$ cat config.mk
export PLATFORM = ihp-sg13g2
export DESIGN_NAME = bcd_event_counter
export DESIGN_NICKNAME = d
export VERILOG_FILES = /design/src/rtl/bcd_event_counter_pkg.sv /design/src/rtl/bcd_event_counter_digit.sv /design/src/rtl/bcd_event_counter.sv
export SDC_FILE = /design/constraint.sdc
export NUM_CORES = 1
export LEC_CHECK = 0
export BUFFER_PORTS_ARGS = -buffer_cell sg13g2_buf_1
export CAP_MARGIN = 20
export CELL_PAD_IN_SITES_DETAIL_PLACEMENT = 1
export CELL_PAD_IN_SITES_GLOBAL_PLACEMENT = 2
export CORE_MARGIN = 25
export CORE_UTILIZATION = 33
export DETAILED_ROUTE_END_ITERATION = 10
export PLACE_DENSITY = 0.87
export SYNTH_ARGS = -nofsm -noshare
export SYNTH_HDL_FRONTEND = slang
export SYNTH_SLANG_ARGS = --single-unit
export TNS_END_PERCENT = 100
$ cat constraint.sdc
create_clock -name clk -period 1.8 [get_ports clk]
set_clock_uncertainty 0.2 [all_clocks]
set_input_delay 0.27 -clock clk [delete_from_list [all_inputs] [get_ports clk]]
set_output_delay 0.27 -clock clk [all_outputs]
set_load 0.01 [all_outputs]
$ cat src/rtl/bcd_event_counter_pkg.sv
// Shared types and helpers for the packed-BCD event counter.
package count_pkg;

  typedef logic [3:0] bcd_digit_t;

  localparam bcd_digit_t BCD_MAX = 4'd9;

  typedef enum logic [1:0] {ST_IDLE, ST_RUN, ST_HOLD} cnt_state_t;

  // Clamp an out-of-range nibble to 9 so the counter only ever holds BCD.
  function automatic bcd_digit_t bcd_sanitise(input bcd_digit_t d);
    return (d > BCD_MAX) ? BCD_MAX : d;
  endfunction

endpackage

$ cat src/rtl/bcd_event_counter_digit.sv
// One BCD decade: clear > load > step, with terminal-count output for the
// ripple enable chain (9 when counting up, 0 when counting down).
module bcd_digit
  import count_pkg::*;
(
  input  logic       clk,
  input  logic       rst_n,
  input  logic       en,
  input  logic       up_dn,
  input  logic       ld,
  input  logic [3:0] ld_val,
  input  logic       clr,
  output logic [3:0] q,
  output logic       tc_out
);

  logic [3:0] q_d, q_q;

  always_comb begin
    q_d = q_q;
    if (clr) begin
      q_d = 4'd0;
    end else if (ld) begin
      q_d = ld_val;
    end else if (en) begin
      if (up_dn) begin
        q_d = (q_q == BCD_MAX) ? 4'd0 : q_q + 4'd1;
      end else begin
        q_d = (q_q == 4'd0) ? BCD_MAX : q_q - 4'd1;
      end
    end
  end

  always_ff @(posedge clk) begin
    if (!rst_n) begin
      q_q <= 4'd0;
    end else begin
      q_q <= q_d;
    end
  end

  assign q      = q_q;
  assign tc_out = up_dn ? (q_q == BCD_MAX) : (q_q == 4'd0);

endmodule

$ cat src/rtl/bcd_event_counter.sv
// Packed-BCD up/down event counter with run/hold FSM, wrap or saturate mode,
// sticky overflow. Define EVENT_EDGE_DETECT_EN to synchronise event_in and count its rising edges.
module bcd_event_counter
  import count_pkg::*;
#(
  parameter int DIGITS = 3,
  parameter bit WRAP   = 1'b1
) (
  input  logic                  clk,
  input  logic                  rst_n,
  input  logic                  start,
  input  logic                  stop,
  input  logic                  clear,
  input  logic                  load,
  input  logic [4*DIGITS-1:0]   load_val,
  input  logic                  up_dn,
  input  logic                  event_in,
  output logic [4*DIGITS-1:0]   count,
  output logic                  carry,
  output logic                  ovf,
  output logic                  running
);

  cnt_state_t state_d, state_q;
  logic       carry_d, carry_q;
  logic       ovf_d, ovf_q;
  logic       ev;
  logic       step;
  logic       all_tc;
  logic [DIGITS-1:0] tc;
  logic [DIGITS:0]   en_chain;

`ifdef EVENT_EDGE_DETECT_EN
  // Two synchroniser stages, one history stage, then a registered edge pulse.
  logic [2:0] sync_d, sync_q;
  logic       ev_d, ev_q;

  always_comb begin
    sync_d = {sync_q[1:0], event_in};
    ev_d   = sync_q[1] & ~sync_q[2];
  end

  always_ff @(posedge clk) begin
    if (!rst_n) begin
      sync_q <= 3'b000;
      ev_q   <= 1'b0;
    end else begin
      sync_q <= sync_d;
      ev_q   <= ev_d;
    end
  end

  assign ev = ev_q;
`else
  assign ev = event_in;
`endif

  always_comb begin
    state_d = state_q;
    case (state_q)
      ST_IDLE: if (start) state_d = ST_RUN;
      ST_RUN:  if (stop)  state_d = ST_HOLD;
      ST_HOLD: if (start) state_d = ST_RUN;
      default: state_d = ST_IDLE;
    endcase
  end

  // A stop in the same cycle as an event leaves the count untouched.
  assign step   = (state_q == ST_RUN) && !stop && ev && !clear && !load;
  assign all_tc = &tc;

  always_comb begin
    carry_d = step && all_tc;
    ovf_d   = clear ? 1'b0 : (ovf_q | carry_d);
  end

  // Saturating mode stops the ripple when every digit is at its terminal value.
  assign en_chain[0] = step && (WRAP || !all_tc);

  generate
    for (genvar gi = 0; gi < DIGITS; gi++) begin : g_digit
      logic [3:0] ld_san;

      assign ld_san          = bcd_sanitise(load_val[4*gi +: 4]);
      assign en_chain[gi+1]  = en_chain[gi] & tc[gi];

      bcd_digit u_digit (
        .clk    (clk),
        .rst_n  (rst_n),
        .en     (en_chain[gi]),
        .up_dn  (up_dn),
        .ld     (load),
        .ld_val (ld_san),
        .clr    (clear),
        .q      (count[4*gi +: 4]),
        .tc_out (tc[gi])
      );
    end
  endgenerate

  always_ff @(posedge clk) begin
    if (!rst_n) begin
      state_q <= ST_IDLE;
      carry_q <= 1'b0;
      ovf_q   <= 1'b0;
    end else begin
      state_q <= state_d;
      carry_q <= carry_d;
      ovf_q   <= ovf_d;
    end
  end

  assign carry   = carry_q;
  assign ovf     = ovf_q;
  assign running = (state_q == ST_RUN);

endmodule

==> flow_metrics.env, run 1 <==
export IMPL_relSlewSlack_pct=88.8
export IMPL_max_freq_mhz=710
export IMPL_slew_violations=0
export IMPL_setup_ws_ns=0.392
export IMPL_ys_types=32
export IMPL_wl_metal2_um=3440
export IMPL_postCtsSetupBuffers=0
export IMPL_n_fill_cell=561
export IMPL_top_layer="Metal4"
export IMPL_yosys_warnings=1
export IMPL_cp_start_kind="flop"
export IMPL_cts_tree="built"
export IMPL_setup_violations=0
export IMPL_die_area_sq_um=18500
export IMPL_layout_common_cells="51 x buf_1, 21 x o21ai_1, 17 x a21oi_1"
export IMPL_ys_seq_elements=16
export IMPL_placedCellCount=241
export IMPL_power_frac_comb_pct=13.4
export IMPL_dr_pass1_iters=4
export IMPL_sw_frac_of_total_pct=19.9
export IMPL_drc=0
export IMPL_path_class="flop to flop"
export IMPL_cts_root_buf="buf_4"
export IMPL_htreeDepth=2
export IMPL_seq_area_frac_synth_pct=32.1
export IMPL_avgSynthCellArea_sq_um=12.9
export IMPL_yosysTopAreaCellShare_pct=32.1
export IMPL_first_iter_violations=65
export IMPL_maxCapViolCount=0
export IMPL_post_place_ws_ns=0.263
export IMPL_grt_start_max_net_pins=9
export IMPL_fin_cells=246
export IMPL_dieWidth_um=136
export IMPL_tightest_slew_ns=0.281
export IMPL_cts_buffers=5
export IMPL_ant_nets=0
export IMPL_grt_pass1_vias=1547
export IMPL_ctsResizeCount=0
export IMPL_cpMaxStageDelayCell="dfrbpq_1"
export IMPL_cp_arrival_ns=1.27
export IMPL_avgRoutedWirePerCell_um=23.6
export IMPL_metal3WireLength_um=2340
export IMPL_holdBufCountCts=0
export IMPL_place_congestion=0.467
export IMPL_clockBufferDepth=2
export IMPL_nWellTaps=0
export IMPL_slowest_delay_ns=0.25
export IMPL_antenna_found_initial=0
export IMPL_placedInstanceArea_sq_um=2790
export IMPL_cp_cell_sequence="nor4_2, and3_2, nand3_1, or4_1, a21oi_2"
export IMPL_p_switching_mw=0.159
export IMPL_required_ns=1.66
export IMPL_syn_to_final_growth_pct=17.2
export IMPL_power_density_nw_per_um2=279
export IMPL_num_io_pins=35
export IMPL_total_power_mw=0.797
export IMPL_path_clk_slew_ns=0.04
export IMPL_clock_sinks=16
export IMPL_p_int_mw=0.638
export IMPL_final_core_util_pct=40.3
export IMPL_design_area_sq_um=2860
export IMPL_power_frac_seq_pct=63.1
export IMPL_mostFrequentLayoutCell="buf_1"
export IMPL_core_area_sq_um=7110
export IMPL_status="finished, final reports clean"
export IMPL_hold_path_class="primary input to flop"
export IMPL_finalCritPeriodShare_pct=78.2
export IMPL_synthTopCellsByArea="dfrbpq_1 32%, o21ai_1 7.8%, a21oi_1 6.3%, nor2_1 4.5%, nor3_1 4.1%"
export IMPL_start_util_pct=34.3
export IMPL_clk_latency_ns=0.18
export IMPL_cellLeakagePower_nw=248
export IMPL_whs_ns=0.0711
export IMPL_antenna_cells=0
export IMPL_finalCriticalPeriod_ns=1.41
export IMPL_routed_wl_um=5800
export IMPL_rsz0062_at_grt="false"
export IMPL_rows=22
export IMPL_io_buffers=34
export IMPL_grt_first_pass_wirelength_um=9530
export IMPL_hold_violations=0
export IMPL_grtUsageTotal_pct=4.61
export IMPL_overflow=0
export IMPL_crit_fanout=8
export IMPL_final_nets=268
export IMPL_die_h_um=136
export IMPL_yosysTopAreaCell="dfrbpq_1"
export IMPL_via_per_inst=5.70
export IMPL_drv_fanout=0
export IMPL_wl_metal4_um=24
export IMPL_ir_drop_mv=2.77
export IMPL_syn_area_sq_um=2440
export IMPL_vias=1403
export IMPL_fin_setup_tns_ns=0
export IMPL_cp_end_kind="flop"
export IMPL_syn_instance_count=189
export IMPL_drive_gt1_share_pct=3.66
export IMPL_p_clk_share_pct=23.5
export IMPL_dp_hpwl_um=4830
-- cell families after synthesis --
kind of cell           Yosys count  share of synthesized area (%)
XOR/XNOR                         8                           4.76
buffers and inverters           27                           8.63
flip-flops                      16                           32.1
AND/OR/NAND/NOR                 84                           32.0
multiplexers                     1                          0.744
AO/OA/AOI/OAI                   52                           21.5
other                            1                          0.297
-- metal layers --
layer / track usage [%] / vias up
Metal1: - / 771
Metal2: 12.6 / 626
Metal3: 6.58 / 6
Metal4: 0 / 0
Metal5: 0 / -
-- synthesized netlist by cell type (all sizes together) --
| master | number |
|---|---|
| and3 | 3 |
| nand4 | 1 |
| nand3 | 8 |
| nor2b | 6 |
| dfrbpq | 16 |
| nand2 | 9 |
| a21o | 1 |
| and2 | 7 |
| nor2 | 15 |
| or3 | 3 |
| or4 | 1 |
| buf | 15 |
| and4 | 1 |
| nand2b | 3 |
| a22oi | 6 |
| inv | 12 |
| a221oi | 6 |
| tiehi | 1 |
| or2 | 9 |
| xnor2 | 6 |
| xor2 | 2 |
| nor4 | 5 |
| mux2 | 1 |
| nand3b | 2 |
| o21ai | 21 |
| nor3 | 11 |
| a21oi | 18 |
-- area by class of cell --
type / instances / area [sq um] / share of cell area (%)
Clock buffer: 5 / 72.6 / 2.54
Inverter: 12 / 65.3 / 2.28
Multi-Input combinational cell: 145 / 1440 / 50.3
Sequential cell: 16 / 784 / 27.4
Tie cell: 16 / 116 / 4.06
Timing Repair Buffer: 52 / 385 / 13.4
-- final timing paths --
| kind | end | slack (ns) | cells after the start | startpoint |
|---|---|---|---|---|
| min | g_digit[0].u_digit.q[1]$_SDFFE_PP0P_ | 0.07 | 3 | load_val[1] |
| max | ovf$_SDFF_PP0_ | 0.39 | 5 | g_digit[0].u_digit.q[2]$_SDFFE_PP0P_ |
| max reg2reg | ovf$_SDFF_PP0_ | 0.39 | 5 | g_digit[0].u_digit.q[2]$_SDFFE_PP0P_ |
| min reg2reg | ovf$_SDFF_PP0_ | 0.12 | 2 | ovf$_SDFF_PP0_ |
-- sequential cells by signal, indices dropped and copies added, names as in the netlist --
register	count
g_digit.u_digit.q	12
state_q	2
carry	1
ovf	1
-- critical path, delay by kind of cell (launching register included) --
family / cells / cell delay (ns)
compound gates: 1 / 0.08
simple gates: 4 / 0.75
flops: 1 / 0.25
-- power groups by stage --
stage	registers [mW]	logic (mW)	clock network (mW)
2_1_floorplan	0.506	0.0728	0
3_5_place_dp	0.508	0.107	0
3_3_place_gp	0.508	0.106	0
4_1_cts	0.503	0.108	0.196
5_1_grt	0.504	0.123	0.212
6_report	0.503	0.107	0.188
(Power assumes the default switching activity.)
==> inputs of run 2 (changes only) <==
- clock period: 1.8 -> 1.3 ns (I/O delays scaled with it)
==> run 2 against run 1 <==
  * Core utilization up 4.7 points
  * Flip-flop and latch count is the same
  * Global-route usage rose by 0.33 points
  * Largest cell class unchanged
  * Critical path depth unchanged
  * Clock power is 58% higher
  * Design area increased by 12%
  * Via count grew 8.6%
  * Wire length rose by 6.4%
  * Sequential power is 38% higher
  * Setup slack got worse by 0.39 ns
  * Cell count is 13% higher
  * Maximum frequency rose by 8.5%
==> flow_metrics.env, run 2 (same netlist as run 1, synthesis figures left out) <==
export IMPL_core_area_sq_um=7110
export IMPL_crit_family="simple AND/OR/NAND/NOR gates"
export IMPL_antenna_cells=0
export IMPL_ir_drop_mv=7.96
export IMPL_largest_register_ffs=12
export IMPL_power_density_nw_per_um2=366
export IMPL_relSlewSlack_pct=91.1
export IMPL_top_layer="Metal4"
export IMPL_cts_tree="built"
export IMPL_avgRoutedWirePerCell_um=22.1
export IMPL_status="finished, final reports clean"
export IMPL_finalCritPeriodShare_pct=99.9
export IMPL_grtUsageTotal_pct=4.94
export IMPL_cts_buffers=5
export IMPL_nWellTaps=0
export IMPL_grt_start_max_net_pins=9
export IMPL_antenna_found_initial=0
export IMPL_overflow=0
export IMPL_cpMaxStageDelayCell="or4_1"
export IMPL_syn_to_final_growth_pct=30.9
export IMPL_drive_gt1_share_pct=9.32
export IMPL_path_class="flop to flop"
export IMPL_io_buffers=34
export IMPL_rows=22
export IMPL_setup_violations=0
export IMPL_hold_path_class="primary input to flop"
export IMPL_dp_hpwl_um=5130
export IMPL_vias=1523
export IMPL_place_congestion=0.484
export IMPL_htreeDepth=2
export IMPL_path_clk_slew_ns=0.04
export IMPL_n_fill_cell=560
export IMPL_wl_metal2_um=3510
export IMPL_first_iter_violations=66
export IMPL_required_ns=1.16
export IMPL_cp_end_kind="flop"
export IMPL_cp_num_cells=5
export IMPL_hold_violations=0
export IMPL_clk_latency_ns=0.19
export IMPL_maxCapViolCount=0
export IMPL_routed_wl_um=6170
export IMPL_layout_common_cells="73 x buf_1, 21 x o21ai_1, 16 x tiehi"
export IMPL_crit_buf_inv=0
export IMPL_dieWidth_um=136
export IMPL_min_path_cells=3
export IMPL_start_util_pct=34.3
export IMPL_num_io_pins=35
export IMPL_cellLeakagePower_nw=225
export IMPL_slew_violations=0
export IMPL_crit_fanout=3
export IMPL_mostFrequentLayoutCell="buf_1"
export IMPL_die_h_um=136
export IMPL_tightest_slew_ns=0.224
export IMPL_reg2reg_depth=5
export IMPL_clockBufferDepth=2
export IMPL_drv_fanout=0
export IMPL_cts_root_buf="buf_4"
export IMPL_wl_metal4_um=56
export IMPL_cp_start_kind="flop"
export IMPL_final_core_util_pct=44.9
export IMPL_final_nets=298
export IMPL_cp_cell_sequence="nor4_2, and3_2, nand3_1, or4_1, a21oi_2"
export IMPL_grt_first_pass_wirelength_um=10100
export IMPL_slowest_delay_ns=0.23
export IMPL_placedInstanceArea_sq_um=3000
export IMPL_placedCellCount=266
export IMPL_dr_pass1_iters=4
export IMPL_via_per_inst=5.46
export IMPL_max_freq_mhz=770
export IMPL_rsz0062_at_grt="true"
export IMPL_finalCriticalPeriod_ns=1.30
export IMPL_ant_nets=0
export IMPL_grt_pass1_vias=1637
export IMPL_clock_sinks=16
export IMPL_cp_arrival_ns=1.16
export IMPL_fin_cells=279
export IMPL_die_area_sq_um=18500
export IMPL_fin_setup_tns_ns=0
export IMPL_design_area_sq_um=3190
export IMPL_metal3WireLength_um=2600
export IMPL_drc=0
[run 2: cell count changes in the layout (fill, tap and decap cells not counted), moves of 2 or more]
cell           change
buf_2              +7
dfrbpq_2           +2
dfrbpq_1           -2
a21oi_1            -3
a21oi_2            +3
buf_1             +22
dlygate4sd3_1      +3
[run 2: power by group]
group / internal, mW / total (mW) / switching (mW)
clock network: 0.167 / 0.297 / 0.130
logic: 0.0773 / 0.179 / 0.102
registers: 0.684 / 0.692 / 0.00864
total: 0.928 / 1.17 / 0.240
[run 2: layout make-up]
class                           count  area (sq um)  share of cell area, %
Multi-Input combinational cell    145          1470                   46.1
Sequential cell                    16           787                   24.7
Timing Repair Buffer               82           659                   20.6
Tie cell                           16           116                   3.64
Clock buffer                        8          94.3                   2.95
Inverter                           12          65.3                   2.05
[run 2: path summary, 6_finish.rpt]
check	start	end	slack, ns
max	state_q[1]$_SDFFE_PN0P_	ovf$_SDFF_PP0_	0.002
min	load_val[8]	g_digit[2].u_digit.q[0]$_SDFFE_PP0P_	0.01
max reg2reg	state_q[1]$_SDFFE_PN0P_	ovf$_SDFF_PP0_	0.002
min reg2reg	ovf$_SDFF_PP0_	ovf$_SDFF_PP0_	0.10
[run 2: per-layer routing]
metal   global-route usage, %  up-vias
Metal5                      0        -
Metal4                      0        0
Metal3                   7.30       11
Metal2                   13.1      675
Metal1                      -      837
[run 2: worst min-delay path: cells and delay by family]
family          cells  cell delay (ns)
compound gates      1             0.06
buf+inv             1             0.05
simple gates        1             0.05
[run 2: per-stage QoR]
step	setup WS [ns]	power, mW	hold slack [ns]
3_5_place_dp	-0.0801	0.868	0.0933
4_1_cts	-0.00822	1.17	0.00943
6_report	0.00160	1.17	0.0135
5_1_grt	-0.0866	1.23	0.0168
3_3_place_gp	-0.0584	0.863	0.0876
2_1_floorplan	0.0140	0.802	0.100
[run 2: what timing repair did]
action,CTS,global route
resized for setup,1,10
setup endpoints to repair,3,14
setup buffers,2,2
hold buffers,3,0
endpoints found under the hold margin,3,0
pin swaps,2,6
==> inputs of run 3 (changes only) <==
- REMOVE_ABC_BUFFERS: default -> 1
==> run 3 against run 2 <==
  * Worst hold slack lost 0.0078 ns
  * Highest routed layer unchanged
  * Non-clock buffer count grew 1
  * Clock power shrank 9.1%
  * Die area is the same
  * Setup slack gained 0.015 ns
==> flow_metrics.env, run 3 (same netlist as run 1, synthesis figures left out) <==
export IMPL_ir_drop_mv=3.09
export IMPL_mostFrequentLayoutCell="buf_1"
export IMPL_avgRoutedWirePerCell_um=23.5
export IMPL_rsz0062_at_grt="true"
export IMPL_cellLeakagePower_nw=227
export IMPL_setup_ws_ns=0.0161
export IMPL_die_h_um=136
export IMPL_cp_end_kind="flop"
export IMPL_finalCritPeriodShare_pct=98.8
export IMPL_layout_common_cells="68 x buf_1, 21 x o21ai_1, 17 x a21oi_1"
export IMPL_grt_start_max_net_pins=9
export IMPL_tightest_slew_ns=0.159
export IMPL_cts_buffers=5
export IMPL_path_class="flop to flop"
export IMPL_clockBufferDepth=2
export IMPL_via_per_inst=5.53
export IMPL_rr_startpoint="state_q[1]$_SDFFE_PN0P_"
export IMPL_rows=22
export IMPL_crit_end="ovf$_SDFF_PP0_"
export IMPL_cp_arrival_ns=1.15
export IMPL_dp_hpwl_um=5250
export IMPL_cp_start_kind="flop"
export IMPL_regArea_sq_um=786
export IMPL_power_density_nw_per_um2=362
export IMPL_reg2reg_depth=5
export IMPL_dieWidth_um=136
export IMPL_drive_gt1_share_pct=9.03
export IMPL_dr_pass1_iters=4
export IMPL_relSlewSlack_pct=93.7
export IMPL_path_clk_slew_ns=0.04
export IMPL_grtUsageTotal_pct=4.91
export IMPL_io_buffers=34
export IMPL_multi_input_comb_area_sq_um=1450
export IMPL_max_freq_mhz=779
export IMPL_status="finished, final reports clean"
export IMPL_routed_wl_um=6500
export IMPL_grt_pass1_vias=1618
export IMPL_num_io_pins=35
export IMPL_ant_nets=0
export IMPL_hold_path_class="primary input to flop"
export IMPL_antenna_cells=0
export IMPL_largest_register_ffs=12
export IMPL_finalCriticalPeriod_ns=1.28
export IMPL_drv_fanout=0
export IMPL_start_util_pct=34.3
export IMPL_core_area_sq_um=7110
export IMPL_maxCapViolCount=0
export IMPL_antenna_found_initial=0
export IMPL_clk_latency_ns=0.19
export IMPL_required_ns=1.16
export IMPL_htreeDepth=2
export IMPL_syn_to_final_growth_pct=28.9
export IMPL_n_fill_cell=570
export IMPL_drc=0
export IMPL_final_nets=299
export IMPL_place_congestion=0.458
export IMPL_crit_start="state_q[1]$_SDFFE_PN0P_"
export IMPL_fin_setup_tns_ns=0
export IMPL_die_area_sq_um=18500
export IMPL_vias=1532
export IMPL_slew_violations=0
export IMPL_r2r_end="ovf$_SDFF_PP0_"
export IMPL_post_place_ws_ns=-0.0691
export IMPL_grt_first_pass_wirelength_um=10100
export IMPL_clock_sinks=16
export IMPL_hold_violations=0
export IMPL_rrSetupSlack_ns=0.02
export IMPL_nWellTaps=0
export IMPL_crit_fanout=4
export IMPL_cts_tree="built"
export IMPL_first_iter_violations=88
export IMPL_overflow=0
export IMPL_setup_violations=0
export IMPL_cts_root_buf="buf_4"
-- run 3: cell count changes in the layout (fill, tap and decap cells not counted), moves of 2 or more --
cell     change
a21oi_1      +3
buf_4        +2
buf_1        -5
buf_2        +3
a21oi_2      -3
-- run 3: per-stage QoR --
| step | instance area [sq um] | std cells | util (%) | power (mW) | hold WS, ns |
|---|---|---|---|---|---|
| finish | 3150 | 277 | 44.3 | 1.14 | 0.00563 |
| global route | 3150 | 277 | 44.3 | 1.19 | 0.0188 |
| CTS | 3120 | 276 | 43.9 | 1.14 | 0.00256 |
| detailed placement | 3020 | 269 | 42.5 | 0.870 | 0.106 |
| global placement | 3020 | 269 | 42.5 | 0.866 | 0.0877 |
| floorplan | 2400 | 189 | - | 0.785 | 0.100 |
-- run 3: routing by layer --
| layer | routed length (um) | vias to the layer above | GRT usage (%) |
|---|---|---|---|
| Metal3 | 2420 | 16 | 6.69 |
| Metal1 | - | 835 | - |
| Metal5 | 0 | - | 0 |
| Metal2 | 3890 | 681 | 13.5 |
| Metal4 | 189 | 0 | 0.304 |
-- run 3: area by class of cell --
type	instances	share of cell area, %
clock buffers	5	2.31
inverters	12	2.08
multi-input cells	145	46.0
flip-flops and latches	16	25.0
tie cells	16	3.69
repair buffers	83	21.0
-- run 3: critical path, stage by stage, from the launching register on --
cell,delay (ns)
dfrbpq_2,0.19
nor4_2,0.15
and3_2,0.19
nand3_1,0.12
or4_1,0.24
a21oi_2,0.07
-- run 3: worst min-delay path by stage --
stage	end	start	cells past startpoint
after global routing	g_digit[1].u_digit.q[0]$_SDFFE_PP0P_	load_val[4]	3
after detailed placement	ovf$_SDFF_PP0_	ovf$_SDFF_PP0_	2
after floorplan	g_digit[1].u_digit.q[1]$_SDFFE_PP0P_	load_val[5]	2
after CTS	g_digit[2].u_digit.q[0]$_SDFFE_PP0P_	load_val[8]	3
final	g_digit[2].u_digit.q[0]$_SDFFE_PP0P_	load_val[8]	3
after global placement	ovf$_SDFF_PP0_	ovf$_SDFF_PP0_	2
-- run 3: power by group --
part	switching [mW]	internal, mW
registers	0.00848	0.684
logic	0.102	0.0763
clock network	0.129	0.141
-- run 3: repair_timing --
item | in CTS | in global routing
pin swaps | 1 | 6
hold buffers | 2 | 0
hold endpoints to repair | 2 | 0
resized for setup | 1 | 7
endpoints found under the setup margin | 3 | 13
setup buffers | 0 | 1
cloned | 0 | 0
